**config.mk**
```make
export PLATFORM = ihp-sg13g2
export DESIGN_NAME = reg_file_2r1w
export DESIGN_NICKNAME = d
export VERILOG_FILES = /design/src/rtl/reg_file_2r1w.sv
export SDC_FILE = /design/constraint.sdc
export NUM_CORES = 2
export LEC_CHECK = 0
export BUFFER_PORTS_ARGS = -buffer_cell sg13g2_buf_1
export CAP_MARGIN = 40
export CORE_ASPECT_RATIO = 2
export CORE_MARGIN = 20
export CORE_UTILIZATION = 45
export CTS_BUF_LIST = sg13g2_buf_2 sg13g2_buf_4 sg13g2_buf_8
export DETAILED_ROUTE_END_ITERATION = 12
export SLEW_MARGIN = 0
export SYNTH_ARGS = -nofsm -noshare
export SYNTH_HDL_FRONTEND = slang
export SYNTH_SLANG_ARGS = --single-unit
```
**constraint.sdc**
```tcl
create_clock -name clk -period 19.6 [get_ports clk]
set_input_delay 0.98 -clock clk [delete_from_list [all_inputs] [get_ports clk]]
set_output_delay 0.98 -clock clk [all_outputs]
set_load 0.02 [all_outputs]
```
**src/rtl/reg_file_2r1w.sv**
```systemverilog
// rtl/reg_file_2r1w.sv - 2-read/1-write architectural register file with x0 hardwired to zero
module reg_file_2r1w #(
    parameter int WIDTH  = 32,
    parameter int NREGS  = 32,
    parameter int AW     = 5,
    parameter int BYPASS = 1
) (
    input  logic             clk,
    input  logic             rst,
    input  logic             we,
    input  logic [AW-1:0]    waddr,
    input  logic [WIDTH-1:0] wdata,
    input  logic [AW-1:0]    raddr1,
    input  logic [AW-1:0]    raddr2,
    output logic [WIDTH-1:0] rdata1,
    output logic [WIDTH-1:0] rdata2,
    output logic             wr_done
);

    // Entry 0 exists only to keep indexing uniform; it is cleared by reset
    // and never written, and reads of address 0 are forced to zero anyway.
    logic [WIDTH-1:0] mem [NREGS];
    logic             wr_en;

    // A write is real only when it targets a non-zero register.
    assign wr_en = we && (waddr != '0);

    // Storage update: asynchronous clear, otherwise capture the write-back word.
    always_ff @(posedge clk or posedge rst) begin
        if (rst) begin
            for (int i = 0; i < NREGS; i++) begin
                mem[i] <= '0;
            end
        end else if (wr_en) begin
            mem[waddr] <= wdata;
        end
    end

    // One-cycle strobe following each accepted non-x0 write.
    always_ff @(posedge clk or posedge rst) begin
        if (rst) begin
            wr_done <= 1'b0;
        end else begin
            wr_done <= wr_en;
        end
    end

    // Read port 1: zero during reset and for x0, forwarded write data when bypassing.
    always_comb begin
        rdata1 = '0;
        if (!rst && (raddr1 != '0)) begin
            if ((BYPASS != 0) && we && (waddr == raddr1)) begin
                rdata1 = wdata;
            end else begin
                rdata1 = mem[raddr1];
            end
        end
    end

    // Read port 2: same selection as port 1, driven by raddr2.
    always_comb begin
        rdata2 = '0;
        if (!rst && (raddr2 != '0)) begin
            if ((BYPASS != 0) && we && (waddr == raddr2)) begin
                rdata2 = wdata;
            end else begin
                rdata2 = mem[raddr2];
            end
        end
    end

endmodule

```
**ihp-sg13g2_excerpts/config.mk**
```make
# Excerpt of ihp-sg13g2/config.mk
# The design's config.mk overrides what is set with ?=.
export DONT_USE_CELLS += \
sg13g2_lgcp_1 \
sg13g2_sighold \
sg13g2_slgcp_1 \
sg13g2_dfrbp_2
export CORE_MARGIN ?= 17.5
export PLACE_DENSITY ?= 0.65
export MIN_ROUTING_LAYER    ?= Metal2
export MAX_ROUTING_LAYER    ?= Metal5
```
**ihp-sg13g2_excerpts/tech.lef**
```lef
# Excerpt of ihp-sg13g2/lef/sg13g2_tech.lef
LAYER Metal2
  TYPE ROUTING ;
  DIRECTION VERTICAL ;
  PITCH 0.48 ;
  WIDTH 0.20 ;
END Metal2
LAYER Metal3
  TYPE ROUTING ;
  DIRECTION HORIZONTAL ;
  PITCH 0.42 ;
  WIDTH 0.20 ;
END Metal3
LAYER Metal4
  TYPE ROUTING ;
  DIRECTION VERTICAL ;
  PITCH 0.48 ;
  WIDTH 0.20 ;
END Metal4
LAYER Metal5
  TYPE ROUTING ;
  DIRECTION HORIZONTAL ;
  PITCH 0.42 ;
  WIDTH 0.20 ;
END Metal5
# Excerpt of ihp-sg13g2/lef/sg13g2_stdcell.lef
SITE CoreSite
  CLASS CORE ;
  SIZE 0.48 BY 3.78 ;
END CoreSite
```
**ihp-sg13g2_excerpts/setRC.tcl**
```tcl
# Excerpt of ihp-sg13g2/setRC.tcl
# kohm/um and pF/um, for estimates until the routed wires are extracted.
set_layer_rc -layer Metal2 -resistance 2.53519E-03 -capacitance 1.69121E-04
set_layer_rc -layer Metal3 -resistance 1.54329E-03 -capacitance 1.82832E-04
set_layer_rc -layer Metal4 -resistance 6.31424E-04 -capacitance 1.66454E-04
set_layer_rc -layer Metal5 -resistance 6.84051E-04 -capacitance 8.57431E-05
set_wire_rc -signal -resistance 2.07259E-03 -capacitance 1.73072E-04
set_wire_rc -clock -resistance 2.48603E-03 -capacitance 1.44812E-04
```
**ihp-sg13g2_excerpts/cells.lib**
```liberty
/* Parts of the Liberty data used for synthesis and timing (excerpt, values as in the source).
   Cells: for some kinds of gate, the type with the most instances after synthesis. It also covers
   part of the worst setup path after layout. Delay tables are given for some arcs of that path. Of
   an arc's conditions, only those that set its delay on the path are kept. Further tables are
   examples, with their first few index points only. Everything else is left out. */
/* ihp-sg13g2/lib/sg13g2_stdcell_typ_1p20V_25C.lib */
library (sg13g2_stdcell_typ_1p20V_25C) {
  delay_model : table_lookup;
  capacitive_load_unit (1,pf);
  leakage_power_unit : "1pW";
  time_unit : "1ns";
  voltage_unit : "1V";
  nom_temperature : 25;
  nom_voltage : 1.2;
  operating_conditions (sg13g2_stdcell_typ_1p20V_25C) {
    process : 1;
    temperature : 25;
    voltage : 1.2;
  }
  power_lut_template (POWER_7x7ds1) {
    variable_1 : input_transition_time;
    variable_2 : total_output_net_capacitance;
  }
  lu_table_template (TIMING_DELAY_7x7ds1) {
    variable_1 : input_net_transition;
    variable_2 : total_output_net_capacitance;
  }
  power_lut_template (passive_POWER_7x1ds1) {
    variable_1 : input_transition_time;
  }
  cell (sg13g2_a22oi_1) {
    area : 10.8486;
    pin (Y) {
      direction : "output";
      function : "!((A1*A2)+(B1*B2))";
      max_capacitance : 0.3;
      timing () {
        related_pin : "B1";
        timing_sense : negative_unate;
        timing_type : combinational;
        when : "(A1 * !A2)";
        cell_rise (TIMING_DELAY_7x7ds1) {
          index_1 ("0.0186, 0.0966, 0.174, 0.3294, 0.6408, 1.263, 2.5074");
          index_2 ("0.001, 0.0234, 0.039, 0.0648, 0.108, 0.18, 0.3");
          values ( \
            "0.0570122, 0.189285, 0.279486, 0.428416, 0.677611, 1.09264, 1.78424", \
            "0.0875936, 0.225227, 0.315707, 0.46484, 0.714441, 1.12967, 1.82213", \
            "0.108453, 0.259634, 0.350844, 0.499918, 0.749359, 1.16515, 1.85599", \
            "0.1374, 0.321113, 0.41991, 0.572738, 0.822456, 1.23777, 1.92887", \
            "0.176961, 0.416226, 0.535882, 0.70812, 0.969771, 1.38781, 2.07851", \
            "0.227735, 0.547114, 0.701041, 0.916426, 1.22169, 1.67299, 2.37297", \
            "0.292571, 0.718108, 0.926576, 1.20906, 1.60081, 2.14383, 2.92616" \
          );
        }
      }
    }
    pin (A1) {
      direction : "input";
      capacitance : 0.00310361;
      rise_capacitance : 0.00308057;
      fall_capacitance : 0.00312665;
    }
    pin (A2) {
      direction : "input";
      capacitance : 0.00309569;
      rise_capacitance : 0.00314706;
      fall_capacitance : 0.00304433;
    }
    pin (B1) {
      direction : "input";
      capacitance : 0.00303787;
      rise_capacitance : 0.00317505;
      fall_capacitance : 0.0029007;
    }
    pin (B2) {
      direction : "input";
      capacitance : 0.00301539;
      rise_capacitance : 0.00307879;
      fall_capacitance : 0.002952;
    }
  }
  cell (sg13g2_buf_8) {
    area : 23.5872;
    cell_leakage_power : 692.69;
    pin (X) {
      direction : "output";
      function : "A";
      max_capacitance : 2.4;
    }
    pin (A) {
      direction : "input";
      capacitance : 0.00856578;
      rise_capacitance : 0.00870885;
      fall_capacitance : 0.00842272;
    }
  }
  cell (sg13g2_dfrbpq_1) {
    area : 48.9888;
    cell_leakage_power : 510.516;
    pin (Q) {
      direction : "output";
      function : "IQ";
      max_capacitance : 0.3;
    }
    pin (CLK) {
      direction : "input";
      capacitance : 0.00276968;
      rise_capacitance : 0.00296935;
      fall_capacitance : 0.00253673;
      internal_power () {
        rise_power (passive_POWER_7x1ds1) {
          index_1 ("0.0186, 0.0966, 0.174");
          values ( \
            "0.0110468, 0.0106605, 0.0106869" \
          );
        }
      }
    }
    pin (D) {
      direction : "input";
      capacitance : 0.00141962;
      rise_capacitance : 0.00140953;
      fall_capacitance : 0.00142972;
    }
    pin (RESET_B) {
      direction : "input";
      capacitance : 0.00508666;
      rise_capacitance : 0.00509659;
      fall_capacitance : 0.00507838;
    }
    ff (IQ,IQN) {
      clear : "RESET_B'";
      clocked_on : "CLK";
      next_state : "D";
    }
  }
  cell (sg13g2_mux2_1) {
    area : 18.144;
    cell_leakage_power : 246.339;
    pin (X) {
      direction : "output";
      function : "(!S*A0)+(S*A1)";
      max_capacitance : 0.3;
      internal_power () {
        related_pin : "S";
        rise_power (POWER_7x7ds1) {
          index_1 ("0.0186, 0.0966");
          index_2 ("0.001, 0.0234, 0.039");
          values ( \
            "0.00907677, 0.00945737, 0.00948487", \
            "0.00898543, 0.00934673, 0.00940513" \
          );
        }
      }
    }
    pin (A0) {
      direction : "input";
      capacitance : 0.00278055;
      rise_capacitance : 0.00282301;
      fall_capacitance : 0.00273808;
    }
    pin (A1) {
      direction : "input";
      capacitance : 0.00288461;
      rise_capacitance : 0.0029269;
      fall_capacitance : 0.00284232;
    }
    pin (S) {
      direction : "input";
      capacitance : 0.00505031;
      rise_capacitance : 0.00509659;
      fall_capacitance : 0.00500403;
    }
  }
  cell (sg13g2_nand2_1) {
    area : 7.2576;
    cell_leakage_power : 81.2456;
    pin (Y) {
      direction : "output";
      function : "!(A*B)";
      max_capacitance : 0.3;
    }
    pin (A) {
      direction : "input";
      capacitance : 0.00288593;
      rise_capacitance : 0.00292764;
      fall_capacitance : 0.00284422;
    }
    pin (B) {
      direction : "input";
      capacitance : 0.00297812;
      rise_capacitance : 0.00309603;
      fall_capacitance : 0.0028602;
    }
  }
  cell (sg13g2_nand3_1) {
    area : 9.072;
    pin (Y) {
      direction : "output";
      function : "!(A*B*C)";
      max_capacitance : 0.3;
      timing () {
        related_pin : "C";
        timing_sense : negative_unate;
        timing_type : combinational;
        cell_rise (TIMING_DELAY_7x7ds1) {
          index_1 ("0.0186, 0.0966, 0.174, 0.3294, 0.6408, 1.263, 2.5074");
          index_2 ("0.001, 0.0234, 0.039, 0.0648, 0.108, 0.18, 0.3");
          values ( \
            "0.0313866, 0.0958941, 0.139441, 0.211636, 0.330721, 0.53022, 0.861751", \
            "0.0617536, 0.139592, 0.184045, 0.255866, 0.375537, 0.575159, 0.906614", \
            "0.0792797, 0.175198, 0.224006, 0.298042, 0.417999, 0.617091, 0.948859", \
            "0.102656, 0.231595, 0.291776, 0.376799, 0.503878, 0.705288, 1.03718", \
            "0.132787, 0.314283, 0.394878, 0.504831, 0.656829, 0.876483, 1.21634", \
            "0.167397, 0.421963, 0.536974, 0.685804, 0.887002, 1.15827, 1.54223", \
            "0.202573, 0.555001, 0.719473, 0.935239, 1.21367, 1.58174, 2.07117" \
          );
        }
      }
    }
    pin (A) {
      direction : "input";
      capacitance : 0.00287977;
      rise_capacitance : 0.00291574;
      fall_capacitance : 0.0028438;
    }
    pin (B) {
      direction : "input";
      capacitance : 0.00300949;
      rise_capacitance : 0.00311491;
      fall_capacitance : 0.00290407;
    }
    pin (C) {
      direction : "input";
      capacitance : 0.00297917;
      rise_capacitance : 0.00310025;
      fall_capacitance : 0.00285809;
    }
  }
}
```
# After elaboration in Yosys (flattened, before gate mapping)
# Index checks and enable logic that the tools add are counted.
# word_totals
register_bits	1025
wordCells	65
inputBits	50
# classes
n_bitwise	3
eq_ne	2
n_reduce_logical	10
n_mux	13
magnitude_cmp	4
# ops
operator	count
1024-bit bitwise mux	1
32-bit binary-select mux with 5-bit select	2
32-bit two-way mux	9
32-bit demux with 5-bit select	1
6-bit greater-or-equal comparator, second input constant	3
5-bit inverter with 6-bit output	3
5-bit nonzero test	3
5-bit == test	2
1-bit logical AND	6
6-bit by 1-bit < comparator with 1-bit output, second input constant	1
1-bit zero test	1

# Depth between registers and ports, before layout
# logic_depth
word_depth	6
depth_mapped	10

# Least setup slack after synthesis
# No wires, ideal clock.
# synth_timing
kind	input-to-output
startpoint	input raddr1[0]
endpoint	output rdata1[28]
path_stages	8
path_slack_ps	16679
n_path_buf	4
arrival_ps	1941
cell_sequence	buf_8 > buf_16 > buf_16 > buf_16 > mux4_1 > nor2_1 > or4_1 > a221oi_1
# synth_via
elab_chain_cells	6
# synth_rtl
item	line	rtl
from (decl)	13	input logic [AW-1:0] raddr1,
5-bit inverter with 6-bit output (implied by the code)	55	rdata1 = mem[raddr1];
32-bit binary-select mux with 5-bit select	55	
32-bit two-way mux (implied by the code) (2 in series)	55	
32-bit two-way mux	52	if ((BYPASS != 0) && we && (waddr == raddr1)) begin
32-bit two-way mux *	51	if (!rst && (raddr1 != '0)) begin
to (decl)	15	output logic [WIDTH-1:0] rdata1,
# Every way passes the cells marked *; elsewhere a longest branch is shown, timed or not. The select of a mux whose other input is x is not followed.

# Final worst setup path
# layout_timing
startpoint	input raddr2[1]
endpoint	output rdata2[16]
# layout_via
elab_chain_cells	6
# layout_rtl
item	line	rtl
from (decl)	14	input logic [AW-1:0] raddr2,
5-bit inverter with 6-bit output (implied by the code)	67	rdata2 = mem[raddr2];
32-bit binary-select mux with 5-bit select	67	
32-bit two-way mux (implied by the code) (2 in series)	67	
32-bit two-way mux	64	if ((BYPASS != 0) && we && (waddr == raddr2)) begin
32-bit two-way mux *	63	if (!rst && (raddr2 != '0)) begin
to (decl)	16	output logic [WIDTH-1:0] rdata2,
# Marked as above.

# Use of the excerpt's cells after synthesis
# synth_cells_by_type
lib_cell	count	area_um2
mux2_1	1181	21428.1
dfrbpq_1	993	48645.9
nand2_1	166	1204.8
buf_8	156	3679.6
a22oi_1	127	1377.8
nand3_1	79	716.7
types not in the excerpt (33)	1306	24211.4
all cells	4008	101264.1

# Worst setup path after layout, arc by arc
# Extracted parasitics: loads include the wires, and delays are computed at the effective capacitance, not at the whole load.
# layout_launch
kind	input-to-output
port_arrival_ns	0.9800
# layout_arcs
lib_cell	arc	edges	input_wire_delay_ns	input_transition_ns	fanout	load_pF	arc_delay_ns	out_arrival_ns
buf_1	A -> X	rise -> rise	0.0002	0.0004	7	0.0443	0.1650	1.1452
buf_1	A -> X	rise -> rise	0.0016	0.1856	6	0.0608	0.2764	1.4232
buf_1	A -> X	rise -> rise	0.0021	0.2518	5	0.0501	0.2608	1.6860
buf_1	A -> X	rise -> rise	0.0009	0.2094	6	0.0732	0.3136	2.0005
buf_1	A -> X	rise -> rise	0.0015	0.3006	7	0.0706	0.3273	2.3293
buf_1	A -> X	rise -> rise	0.0004	0.2911	6	0.0708	0.3255	2.6551
buf_1	A -> X	rise -> rise	0.0022	0.2921	6	0.0656	0.3102	2.9676
buf_1	A -> X	rise -> rise	0.0039	0.2714	8	0.0945	0.3862	3.3577
mux4_1	S0 -> X	rise -> fall	0.0043	0.3873	1	0.0056	0.3236	3.6856
a22oi_1	B1 -> Y	fall -> rise	0.0001	0.0522	1	0.0051	0.0948	3.7804
nand4_1	D -> Y	rise -> fall	0.0000	0.1210	1	0.0114	0.1993	3.9797
nand3_1	C -> Y	fall -> rise	0.0002	0.1877	1	0.0125	0.1321	4.1120
nand2_1	A -> Y	rise -> fall	0.0002	0.1132	1	0.0058	0.0807	4.1930
buf_1	A -> X	fall -> fall	0.0001	0.0590	1	0.0238	0.1261	4.3192
# layout_capture
arrival_ns	4.3197
t_required_ns	18.6200
path_slack_ns	14.3003

==> metrics.cfg <==
[pwr]
internal_power_mw = 4.36
p_leak_nw = 8100
switchingPower_mw = 1.10
power.switching_fraction_pct = 20.1
p_clk_share_pct = 22.6
power_frac_comb_pct = 13.9
power.share.sequential_pct = 63.5
power.ir.vdd_worst_uv = 1410
power.density_nw_per_um2 = 52.7

[min_path]
hold_class = flip-flop to flip-flop
hold_depth = 2
worstHoldEndpoint = mem[778]
min-delay-start = mem[778]

[cts]
clock_tree.root_cell = sg13g2_buf_8
path_clk_slew_ns = 0.03
clock_sink_count = 993
cts_max_path_buffers = 4
worstSkewPairLatency_ns = 0.45
holdBufCountCts = 0
tritoncts = done
cts-resized-gates = 0
clock_tree.htree_level_count = 5
cts_buf_count = 174
total_setup_buffers_inserted_after_cts = 0

[finish]
fin_cells = 4530
final_layout_size_suffix_gt1_share_pct = 4.30
finalCoreUtilization_pct = 46.6
layout.nets = 4577
area_growth_syn_to_layout_pct = 2.66
fillers = 12300
number_of_antenna_diodes = 0

[route]
drt-wirelength-per-cell_microns = 63.1
finalWirelength_microns = 286000
post-route-drc-count = 0
avgViaCountPerCell = 8.85
wl_metal3_microns = 115000
route.vias.total = 40100
metal4_length_microns = 26900
antenna_violating_nets_post_route = 0
detailedRoute.firstIterationViolations = 3553
drt_pass1_iterations = 5
route.layer.metal2.wl_microns = 143000
routed.top_layer = Metal5

[critical_path]
cpMaxStageDelayCell = sg13g2_buf_1
worst_setup_path_end_kind = output port
cpPeakStageDelay_ns = 0.39
critical_path_peak_fanout = 8
category_of_the_critical_setup_timing_path = input pin to output port
cp_cell_sequence = buf_1, buf_1, buf_1, buf_1, buf_1, buf_1, buf_1, buf_1, mux4_1, a22oi_1, nand4_1, nand3_1, nand2_1, buf_1
reg2reg_slack_ns = 19.10
crit_family = buffers and inverters
crit_path_start_kind = input pin
worst_r2r_endpoint = mem[487]
crit-reg2reg-launch = mem[487]
ff2ff_path_depth = 2
worst-endpoint-required_ns = 18.62
cp.arrival_ns = 4.32
worst_path_most_repeated_cell = sg13g2_buf_1
buffers_inverters_on_critical_path = 9

[run_status]
violations = fanout limit
status = complete, but fails checks

[timing]
setup_viol = 0
drv_fanout = 1
finalMaxSlewViolations = 0
timing.final.crit_share_pct = 27.0
worst_pin_slew_ns = 1.14
hold_viol = 0
skew_ns = 0
rsz0062_at_grt = false
fin_setup_tns_ns = 0
worst_hold_slack_ns = 0.301
timing.fmax_mhz = 189
min_period_ns = 5.30
timing.slew.headroom_pct = 54.4

[placement]
portBuffers = 114
finalWeightedCongestion = 0.528
hpwlAfterDp_microns = 215000
numPlacedInstances = 4351

[yosys]
syn_nets = 4058
yosysSeqAreaShare_pct = 48.0
synthFlopType = sg13g2_dfrbpq_1
cells_after_synth = 4008
synth.ff_latch_count = 993
mean_cell_area_of_the_mapped_netlist_sq_um = 25.3
ys_warn_count = 1
synth_cell_types = 39
synth_area_sq_um = 101000

[grt]
antenna_found_initial = 4
grt_pass1_wl_microns = 390000
grt_util_overall_pct = 13.5
grt_overflow_total = 0
grt_pass1_vias = 39200
largest_net_degree_at_the_start_of_global_routing = 17

[floorplan]
initial_core_util_pct = 45.4
fp.dieH_microns = 711
die_span_in_x_microns = 375
num_tap_cells = 0
ios = 115
fp.dieArea_sq_um = 267000
core_area_sq_um = 223000
placementRows = 176

[job]
drv_cap = 0

worst reg2reg max path, stage delays in order, from the launching register on:
cell	delay, ns
sg13g2_dfrbpq_1	0.23
sg13g2_nand2_1	0.07
sg13g2_o21ai_1	0.06
how the worst max path moves through the flow:
stage	start	end	slack, ns	depth (start not counted)
CTS	raddr2[1]	rdata2[16]	14.32	14
floorplan	rst	mem[0]	1.71	2
global route	raddr1[2]	rdata1[8]	14.12	11
finish	raddr2[1]	rdata2[16]	14.30	14
detailed placement	raddr2[1]	rdata2[16]	14.33	14
global placement	raddr2[1]	rdata2[16]	14.35	14
metal layers:
metal	GRT usage, %	vias up
Metal2	34.2	20300
Metal4	2.42	68
Metal3	19.3	2317
Metal5	0.0508	-
Metal1	-	17400
cell usage in the layout, fill, tap and decap left out, types with 3 or more instances in the layout:
cell type and count:
sg13g2_nor2b_1 18, sg13g2_nor3_1 17, sg13g2_xnor2_1 5, sg13g2_nor2_2 6, sg13g2_nand2b_1 50, sg13g2_nor4_1 20, sg13g2_and3_1 5, sg13g2_nand3_1 79
sg13g2_dfrbpq_1 993, sg13g2_or4_1 3, sg13g2_or2_1 12, sg13g2_mux4_1 376, sg13g2_xor2_1 5, sg13g2_buf_1 843, sg13g2_nor3_2 3, sg13g2_buf_8 177
sg13g2_a22oi_1 127, sg13g2_inv_1 13, sg13g2_a221oi_1 107, sg13g2_a21oi_1 31, sg13g2_nand2_1 166, sg13g2_o21ai_1 115, sg13g2_a21o_1 7, sg13g2_nor2_1 116
sg13g2_mux2_1 1181, sg13g2_nand2_2 3, sg13g2_nand3b_1 4, sg13g2_nand4_1 32, sg13g2_and2_1 8
state kept, by name, indices dropped and copies added (netlist names):
| register | cells |
|---|---|
| mem | 992 |
| wr_done | 1 |
synth_stat cells, types with 3 or more instances:
cell type | instances | area [sq um]
sg13g2_a21o_1 | 7 | 88.9
sg13g2_a21oi_1 | 31 | 281
sg13g2_a221oi_1 | 107 | 1550
sg13g2_a22oi_1 | 127 | 1380
sg13g2_and2_1 | 8 | 72.6
sg13g2_and3_1 | 5 | 63.5
sg13g2_buf_1 | 138 | 1000
sg13g2_buf_16 | 12 | 544
sg13g2_buf_2 | 76 | 689
sg13g2_buf_4 | 118 | 1710
sg13g2_buf_8 | 156 | 3680
sg13g2_dfrbpq_1 | 993 | 48600
sg13g2_inv_1 | 12 | 65.3
sg13g2_mux2_1 | 1181 | 21400
sg13g2_mux4_1 | 376 | 14300
sg13g2_nand2_1 | 166 | 1200
sg13g2_nand2_2 | 3 | 32.7
sg13g2_nand2b_1 | 50 | 454
sg13g2_nand3_1 | 79 | 717
sg13g2_nand3b_1 | 4 | 50.8
sg13g2_nand4_1 | 32 | 348
sg13g2_nor2_1 | 116 | 842
sg13g2_nor2_2 | 6 | 65.3
sg13g2_nor2b_1 | 18 | 163
sg13g2_nor3_1 | 17 | 154
sg13g2_nor3_2 | 3 | 49.0
sg13g2_nor4_1 | 20 | 218
sg13g2_o21ai_1 | 115 | 1040
sg13g2_or2_1 | 12 | 109
sg13g2_or4_1 | 3 | 43.5
sg13g2_xnor2_1 | 5 | 72.6
sg13g2_xor2_1 | 5 | 72.6
power groups by stage:
stage	sequential, mW	combinational [mW]	clock [mW]
6_report	3.47	0.761	1.24
2_1_floorplan	3.59	0.611	0
5_1_grt	3.50	0.810	1.29
4_1_cts	3.47	0.754	1.21
3_5_place_dp	3.49	0.748	0
3_3_place_gp	3.48	0.741	0
layout make-up:
type                            count  area, sq um  share of cell area (%)
Clock buffer                      177         4170                    4.02
Multi-Input combinational cell   2501        44900                    43.2
Sequential cell                   993        48600                    46.8
Timing Repair Buffer              843         6120                    5.89
Clock inverter                      2         23.6                  0.0227
Inverter                           14         83.5                  0.0803
cells by family after synthesis:
family / count (synthesis) / share of synthesized area [%]
XOR/XNOR: 10 / 0.143
flip-flops: 993 / 48.0
AO/OA/AOI/OAI: 387 / 4.29
AND/OR/NAND/NOR: 547 / 4.60
buffers and inverters: 514 / 7.61
multiplexers: 1557 / 35.3
through the flow:
step	cell area [sq um]	setup WS, ns	power (mW)
floorplan	101000	1.71	4.20
finish	104000	14.30	5.47
detailed placement	99800	14.33	4.24
global route	104000	14.12	5.60
global placement	99800	14.35	4.23
CTS	104000	14.32	5.43
Note: power is estimated with default switching activity, not from simulation.
